$ cat config.mk
export PLATFORM = asap7
export DESIGN_NAME = fetch_stage
export DESIGN_NICKNAME = d
export VERILOG_FILES = /design/src/rtl/fetch_stage.sv
export SDC_FILE = /design/constraint.sdc
export NUM_CORES = 1
export LEC_CHECK = 0
export ABC_AREA = 1
export BUFFER_PORTS_ARGS = -buffer_cell BUFx2_ASAP7_75t_R
export CORE_ASPECT_RATIO = 1.5
export CORE_UTILIZATION = 30
export CORNER = TC
export CTS_CLUSTER_SIZE = 10
export DETAILED_ROUTE_END_ITERATION = 8
export PLACE_DENSITY_LB_ADDON = 0.12
export SLEW_MARGIN = 10
export SYNTH_ARGS = -nofsm -noshare
export SYNTH_HDL_FRONTEND = slang
export SYNTH_SLANG_ARGS = --single-unit
$ cat constraint.sdc
# times in ps, capacitances in fF
create_clock -name clk -period 310 [get_ports clk]
set_input_delay 31 -clock clk [delete_from_list [all_inputs] [get_ports clk]]
set_output_delay 31 -clock clk [all_outputs]
set_load 1 [all_outputs]
$ cat src/rtl/fetch_stage.sv
// Instruction-fetch stage: owns the PC, keeps at most one imem request in flight,
// and buffers one returned instruction in a skid register while decode stalls.
module fetch_stage #(
  parameter logic [31:0] RESET_PC = 32'h0000_0000,
  parameter logic [31:0] BUBBLE   = 32'h0000_0013
) (
  input  logic        clk,
  input  logic        rst,
  input  logic        keep,
  input  logic        nop,
  input  logic        branch_taken,
  input  logic [31:0] branch_target,
  output logic        imem_req,
  output logic [31:0] imem_addr,
  input  logic        imem_ready,
  input  logic        imem_rvalid,
  input  logic [31:0] imem_rdata,
  output logic [31:0] PC_pype0,
  output logic [31:0] PCp4_pype0,
  output logic [31:0] Instraction_pype,
  output logic [4:0]  fornop_register1_pype,
  output logic [4:0]  fornop_register2_pype
);

  typedef enum logic [1:0] {S_IDLE, S_WAIT, S_DROP} state_t;

  state_t      state_q, state_d;
  logic [31:0] pc_q, pc_d;
  logic [31:0] outst_pc_q, outst_pc_d;
  logic [31:0] out_pc_q, out_pc_d;
  logic [31:0] out_pcp4_q, out_pcp4_d;
  logic [31:0] out_instr_q, out_instr_d;
  logic        skid_vld_q, skid_vld_d;
  logic [31:0] skid_pc_q, skid_pc_d;
  logic [31:0] skid_instr_q, skid_instr_d;
  logic        rsp_ok;
  logic        accept;

  // Only a response to a live (non-squashed) request is ever consumed.
  assign rsp_ok = (state_q == S_WAIT) && imem_rvalid;
  assign accept = imem_req && imem_ready;

  // State register
  always_ff @(posedge clk) begin
    if (rst) begin
      state_q      <= S_IDLE;
      pc_q         <= RESET_PC;
      outst_pc_q   <= RESET_PC;
      out_pc_q     <= '0;
      out_pcp4_q   <= '0;
      out_instr_q  <= BUBBLE;
      skid_vld_q   <= 1'b0;
      skid_pc_q    <= '0;
      skid_instr_q <= BUBBLE;
    end else begin
      state_q      <= state_d;
      pc_q         <= pc_d;
      outst_pc_q   <= outst_pc_d;
      out_pc_q     <= out_pc_d;
      out_pcp4_q   <= out_pcp4_d;
      out_instr_q  <= out_instr_d;
      skid_vld_q   <= skid_vld_d;
      skid_pc_q    <= skid_pc_d;
      skid_instr_q <= skid_instr_d;
    end
  end

  // Output/skid datapath
  always_comb begin
    out_pc_d     = out_pc_q;
    out_pcp4_d   = out_pcp4_q;
    out_instr_d  = out_instr_q;
    skid_vld_d   = skid_vld_q;
    skid_pc_d    = skid_pc_q;
    skid_instr_d = skid_instr_q;
    if (branch_taken) begin
      out_pc_d    = '0;
      out_pcp4_d  = '0;
      out_instr_d = BUBBLE;
      skid_vld_d  = 1'b0;
    end else if (nop) begin
      out_pc_d    = '0;
      out_pcp4_d  = '0;
      out_instr_d = BUBBLE;
      // A skid is never full while a request is in flight, so a response here lands in an empty skid.
      if (rsp_ok) begin
        skid_vld_d   = 1'b1;
        skid_pc_d    = outst_pc_q;
        skid_instr_d = imem_rdata;
      end
    end else if (!keep) begin
      if (skid_vld_q) begin
        out_pc_d    = skid_pc_q;
        out_pcp4_d  = skid_pc_q + 32'd4;
        out_instr_d = skid_instr_q;
        skid_vld_d  = rsp_ok;
        if (rsp_ok) begin
          skid_pc_d    = outst_pc_q;
          skid_instr_d = imem_rdata;
        end
      end else if (rsp_ok) begin
        out_pc_d    = outst_pc_q;
        out_pcp4_d  = outst_pc_q + 32'd4;
        out_instr_d = imem_rdata;
      end else begin
        out_pc_d    = '0;
        out_pcp4_d  = '0;
        out_instr_d = BUBBLE;
      end
    end else if (rsp_ok) begin
      skid_vld_d   = 1'b1;
      skid_pc_d    = outst_pc_q;
      skid_instr_d = imem_rdata;
    end
  end

  // PC and outstanding-address bookkeeping
  always_comb begin
    pc_d       = pc_q;
    outst_pc_d = outst_pc_q;
    if (branch_taken)
      pc_d = branch_target & ~32'h3;
    else if (accept)
      pc_d = pc_q + 32'd4;
    if (accept)
      outst_pc_d = pc_q;
  end

  // Next-state logic
  always_comb begin
    state_d = state_q;
    case (state_q)
      S_IDLE: if (accept) state_d = S_WAIT;
      S_WAIT: begin
        if (branch_taken)
          state_d = imem_rvalid ? S_IDLE : S_DROP;
        else if (imem_rvalid)
          state_d = accept ? S_WAIT : S_IDLE;
      end
      S_DROP: if (imem_rvalid) state_d = S_IDLE;
      default: state_d = S_IDLE;
    endcase
  end

  // FSM outputs: a request goes out only when the skid will be empty after this cycle.
  always_comb begin
    imem_req  = 1'b0;
    imem_addr = pc_q;
    if (!rst && !branch_taken && !skid_vld_d &&
        ((state_q == S_IDLE) || rsp_ok))
      imem_req = 1'b1;
  end

  assign PC_pype0              = out_pc_q;
  assign PCp4_pype0            = out_pcp4_q;
  assign Instraction_pype      = out_instr_q;
  assign fornop_register1_pype = out_instr_q[19:15];
  assign fornop_register2_pype = out_instr_q[24:20];

endmodule
==> flow_metrics.tcl, run 1 <==
set metrics [dict create \
    finalPower_mw 2.075 \
    ff2ff_path_depth 6 \
    floorplan.die.width_um 22.30 \
    syn-mean-instance-area_um2 0.1227 \
    intPower_mw 1.556 \
    globalRouteTotalUtil 0.08070 \
    min_path_cells 5 \
    end_kind "register" \
    clk_latency_ps 93 \
    crit_fanout 107 \
    die_area_um2 723.4 \
    place.port_buffers 201 \
    postLayoutCellArea_um2 227.8 \
    power_density_normalized_to_cell_area_nw_per_um2 9108 \
    drt-vias-per-instance 6.623 \
    timing.final.hold_violations 0 \
    rsz0062_at_grt "false" \
    wl_um 4894 \
    net-switching-power_mw 0.5191 \
    ff2ff_setup_slack_ps 10 \
    post_dp_cell_area_um2 207.3 \
    dieHeight_um 32.44 \
    number_of_global_route_vias_before_repair 13280 \
    cts_tree "done" \
    synth.yosys.seq_area_share 0.3413 \
    clock_path_buffers 3 \
    finalNetCount 1952 \
    wl_m2_um 2005 \
    fin_crit_sh 0.9688 \
    pre_cts_slack_ps 22.62 \
    finalWorstSetupSlack_ps 9.674 \
    syn-instance-count 1511 \
    floorplan.initialDensity 0.3027 \
    synthFlopType "DFFHQNx1" \
    cts.sinks 217 \
    rr_startpoint "state_q[0]" \
    synth-async-reset-ratio 0 \
    run_status "complete, no violations" \
    final.min_clock_period_ps 300.3 \
    most-common-layout-cells "BUFx2 (367), DFFHQNx1 (216), NAND2x1 (213), INVx1 (208), AOI21x1 (138)" \
    routed-wl-m3_um 2461 \
    yosys_warnings 1 \
    fin_skew_ps 9.533 \
    synth-seq-cells 217 \
    timing.hold.worst.class "in2reg" \
    maxUsedRoutingLayer "M5" \
    max_freq_ghz 3.330 \
    floorplan.rows 112 \
    final_setup_violation_count 0 \
    worst_slew_margin_rel 0.3873 \
    syn_to_final_growth_pct 22.90 \
    netSwitchingFraction 0.2502 \
    final_common_cell "BUFx2" \
    synthDistinctLibCells 29 \
    power_frac_seq 0.432 \
    global_route.overflow_total 0 \
    combinationalPowerShare 0.132 \
    clockRootBuffer "BUFx8" \
    drtIter0Drc 135 \
    crit_arrival_ps 373 \
    final_antenna_net_count 0 \
    power_frac_clock 0.436 \
    cts_htree_levels 1 \
    synthesis.area_um2 185.4 \
    maxCapViolations 0 \
    drc_errors 0 \
    detailedPlacementHpwl_um 3627 \
    route.m4.wl_um 311 \
    cts.reportedPaths.clkPinSlew_ps 12 \
    post_route_cells_drive_above_1_share 0.3759 \
    tritoncts.num_buffers 25 \
    design.portCount 210 \
    drt_first_pass_iters 4 \
    critical_path_type "reg2reg" \
    route.vias.total 13990 \
    startpoint_type "register" \
    gp_congestion 0.5438 \
    worst-slew-pin-transition_ps 196.1 \
    hold-path-endpoint "Instraction_pype[19]" \
    wl_per_cell_um 2.316 \
    grt_max_degree 108 \
    worstHoldStart "imem_rdata[19]" \
    number_of_max_slew_violations_in_the_final_report 0 \
    tns_ps 0 \
    fillers 3106 \
    core_area_um2 612.4 \
    critical_path_required_time_ps 383 \
    power_leakage_nw 202.9 \
    first_pass_grt_wire_length_um 7469 \
    antenna_cells 0 \
    r2r-end "skid_instr_q[3]" \
    power.ir.vdd_worst_mv 4.028 \
]
-- worst max-delay path, stage by stage, from the launching register on --
cell,delay [ps]
DFFHQNx1,56
INVx2,16
AND3x4,30
NAND2x2,16
BUFx24,35
NAND2x1,34
OA211x2,33
-- routing by layer --
layer | global-route usage | up-vias
M7 | 0 | -
M6 | 0 | 0
M5 | 0.01466 | 0
M4 | 0.01694 | 87
M3 | 0.1733 | 558
M2 | 0.1843 | 7656
M1 | - | 5693
-- kinds of logic after synthesis --
logic type	synth area share
and+or+nand+nor	0.2315
AOI/OAI and AO/OA	0.3100
xor gates and xnor gates	0.01903
DFF	0.3413
other	0.0002359
buffers and inverters	0.09784
-- worst max-delay path by stage --
stage | startpoint | to | cells past startpoint
after floorplan | outst_pc_q[2] | PCp4_pype0[17] | 9
after global placement | imem_addr[2] | imem_addr[27] | 9
after detailed placement | imem_addr[2] | imem_addr[27] | 9
after CTS | state_q[0] | imem_req | 6
after global routing | state_q[0] | imem_req | 6
final | state_q[0] | skid_instr_q[3] | 6
-- cell type report --
class	instances	area, um2	area share
multi-input combinational	963	104.1	0.4569
inverter	211	9.273	0.04070
timing repair buffer	457	35.94	0.1577
sequential	217	63.29	0.2778
tap	224	6.532	0.02867
tie	6	0.2624	0.001152
clock buffer	35	8.442	0.03705
-- synth_stat cells (4+ instances only) --
master	number	area share
OA211x2	59	0.037
AO21x1	101	0.048
AOI221x1	56	0.062
XOR2x2	21	0.018
OA21x2	75	0.041
NAND3x1	27	0.023
DFFHQNx1	217	0.34
BUFx2	111	0.044
NOR2x1	120	0.057
OAI21x1	32	0.020
BUFx3	6	0.0028
NOR3x1	4	0.0035
NAND2x1	214	0.10
AOI22x1	12	0.0094
AND2x2	49	0.023
AOI21x1	138	0.087
INVx1	211	0.050
AND3x1	20	0.0094
OR3x1	13	0.0061
AND4x1	7	0.0039
-- flip-flops by register name, summed over array words and instances, names as in the netlist --
signal,flops
outst_pc_q,30
PC_pype0,30
skid_instr_q,32
skid_vld_q,1
state_q,2
Instraction_pype,32
imem_addr,30
PCp4_pype0,30
skid_pc_q,30
-- stage by stage --
step,util,std cells,hold slack (ps)
floorplan,-,1516,38.39
global placement,0.3385,1915,57.41
detailed placement,0.3385,1915,57.90
CTS,0.3716,2110,0.05186
global route,0.3721,2113,0.8541
finish,0.3721,2113,3.663
-- power groups by stage --
stage                     logic [mW]  clock network, mW  registers (mW)
after detailed placement       0.242                  0           0.917
final                          0.274              0.905           0.896
after global placement         0.242                  0           0.916
after CTS                      0.276              0.919           0.896
after floorplan                0.176                  0           0.916
after global routing           0.290              0.946           0.897
-- repair_timing --
action	in CTS	in global routing
setup buffers	1	3
pin swaps	0	2
hold buffers	159	0
resized for setup	3	1
setup endpoints to repair	1	1
hold endpoints to repair	105	0
Note: power is estimated with default switching activity, not from simulation.
==> inputs of run 2 (changes only) <==
--- a/config.mk
+++ b/config.mk
@@ -7,8 +7,7 @@
 export LEC_CHECK = 0
 export ABC_AREA = 1
 export BUFFER_PORTS_ARGS = -buffer_cell BUFx2_ASAP7_75t_R
-export CORE_ASPECT_RATIO = 1.5
-export CORE_UTILIZATION = 30
+export CORE_UTILIZATION = 45
 export CORNER = TC
 export CTS_CLUSTER_SIZE = 10
 export DETAILED_ROUTE_END_ITERATION = 8
==> flow_metrics.tcl, run 2 (synthesized netlist as in run 1, its figures left out) <==
set metrics [dict create \
    maxCapViolations 0 \
    first_pass_grt_wire_length_um 6958 \
    timing.final.hold_violations 0 \
    worst_setup_path_startpoint "skid_vld_q" \
    rsz0062_at_grt "true" \
    final_setup_violation_count 0 \
    endpoint "imem_req" \
    final_common_cell "BUFx2" \
    fin_skew_ps 7.751 \
    fillers 2218 \
    post_dp_cell_area_um2 203.9 \
    route.vias.total 14550 \
    run_status "complete, no violations" \
    end_kind "primary output" \
    place.port_buffers 201 \
    final.min_clock_period_ps 301.8 \
    drc_errors 0 \
    antenna_cells 0 \
    timing.hold.worst.class "in2reg" \
    final_antenna_net_count 0 \
    postLayoutCellArea_um2 230.4 \
    cts.reportedPaths.clkPinSlew_ps 16 \
    gp_congestion 0.5769 \
    number_of_global_route_vias_before_repair 13860 \
    critical_path_type "reg2out" \
    power_density_normalized_to_cell_area_nw_per_um2 8362 \
    floorplan.die.width_um 22.30 \
    startpoint_type "register" \
    cts.sinks 217 \
    rr_startpoint "skid_vld_q" \
    drt-vias-per-instance 6.825 \
    detailedPlacementHpwl_um 3213 \
    floorplan.initialDensity 0.4582 \
    drtIter0Drc 228 \
    dieHeight_um 22.30 \
    power_leakage_nw 205.7 \
    core_area_um2 404.6 \
    syn_to_final_growth_pct 24.28 \
    clockRootBuffer "BUFx4" \
    critical_path_required_time_ps 279 \
    floorplan.rows 74 \
    die_area_um2 497.1 \
    cts_htree_levels 1 \
    finalWorstSetupSlack_ps 8.226 \
    ff2ff_path_depth 8 \
    grt_max_degree 108 \
    max_freq_ghz 3.314 \
    clk_latency_ps 103 \
    wl_um 4396 \
    number_of_max_slew_violations_in_the_final_report 0 \
    crit_arrival_ps 271 \
    ff2ff_setup_slack_ps 10 \
    design.portCount 210 \
    worst_slew_margin_rel 0.2921 \
    most-common-layout-cells "BUFx2 (458), DFFHQNx1 (216), NAND2x1 (211), INVx1 (208), AOI21x1 (138)" \
    finalNetCount 2035 \
    fin_crit_sh 0.9735 \
    global_route.overflow_total 0 \
    pre_cts_slack_ps 11.83 \
    crit_fanout 4 \
    cts_tree "done" \
    worst-slew-pin-transition_ps 226.5 \
    globalRouteTotalUtil 0.1051 \
    tritoncts.num_buffers 28 \
    r2r-end "imem_addr[19]" \
    drt_first_pass_iters 4 \
    clock_path_buffers 3 \
    wl_per_cell_um 2.062 \
    post_route_cells_drive_above_1_share 0.4078 \
    power.ir.vdd_worst_mv 3.194 \
]
## run 2: cell types whose count changed in the layout (fill, tap and decap cells not counted), moves of 2 or more
cell / delta
BUFx4f: +8
BUFx8: +22
NAND2x1: -2
BUFx3: -10
BUFx16f: -22
BUFx2: +91
NAND2x2: +2
BUFx4: +3
## run 2: critical path: stages, from the launching register on
cell	delay, ps
DFFHQNx2	68
OR3x1	42
NAND2x2	21
NOR2x2	15
BUFx3	22
## run 2: routing by layer
metal  wire [um]  GRT usage  up-vias
M5           140    0.02469        0
M6             0          0        0
M3          1987     0.1973      684
M1             -          -     5871
M7             0          0        -
M2          1929     0.2661     7841
M4           338    0.02510      155
## run 2: power by group
part           internal, mW  leakage (nW)  switching, mW  total [mW]
registers             0.865          48.0         0.0246       0.890
logic                 0.142           148          0.149       0.291
clock network         0.441          9.77          0.304       0.746
## run 2: worst min-delay path by stage
| stage | depth (start not counted) | to | from | slack (ps) |
|---|---|---|---|---|
| 2_1_floorplan | 2 | imem_addr[2] | branch_target[2] | 38 |
| 4_1_cts | 4 | PCp4_pype0[3] | nop | 2 |
| 5_1_grt | 5 | skid_instr_q[12] | imem_rdata[12] | 4 |
| 6_report | 5 | state_q[0] | rst | 11 |
| 3_5_place_dp | 3 | imem_addr[8] | branch_target[8] | 58 |
| 3_3_place_gp | 3 | imem_addr[8] | branch_target[8] | 57 |
## run 2: area by class of cell
class	instances	area (um2)	share of cell area
timing repair buffer	537	41.55	0.1804
inverter	211	9.273	0.04025
tie	6	0.2624	0.001139
clock buffer	50	7.407	0.03215
multi-input combinational	963	104.3	0.4527
tap	148	4.316	0.01873
sequential	217	63.29	0.2747
## run 2: repair_timing
| item | in CTS | in global routing |
|---|---|---|
| resized for setup | 3 | 12 |
| hold buffers | 245 | 1 |
| pin swaps | 2 | 2 |
| endpoints found under the setup margin | 1 | 18 |
| endpoints found under the hold margin | 98 | 1 |
| setup buffers | 5 | 2 |
## run 2: stage by stage
stage                     instances    util  TNS (ps)  hold slack (ps)  power, mW
final                          2132  0.5694         0            10.54      1.927
after global routing           2132  0.5694    -7.032            4.463      1.981
after CTS                      2129  0.5679         0            2.049      1.935
after floorplan                1516       -         0            38.39      1.092
after global placement         1829  0.5040         0            57.25      1.155
after detailed placement       1829  0.5040         0            57.74      1.156
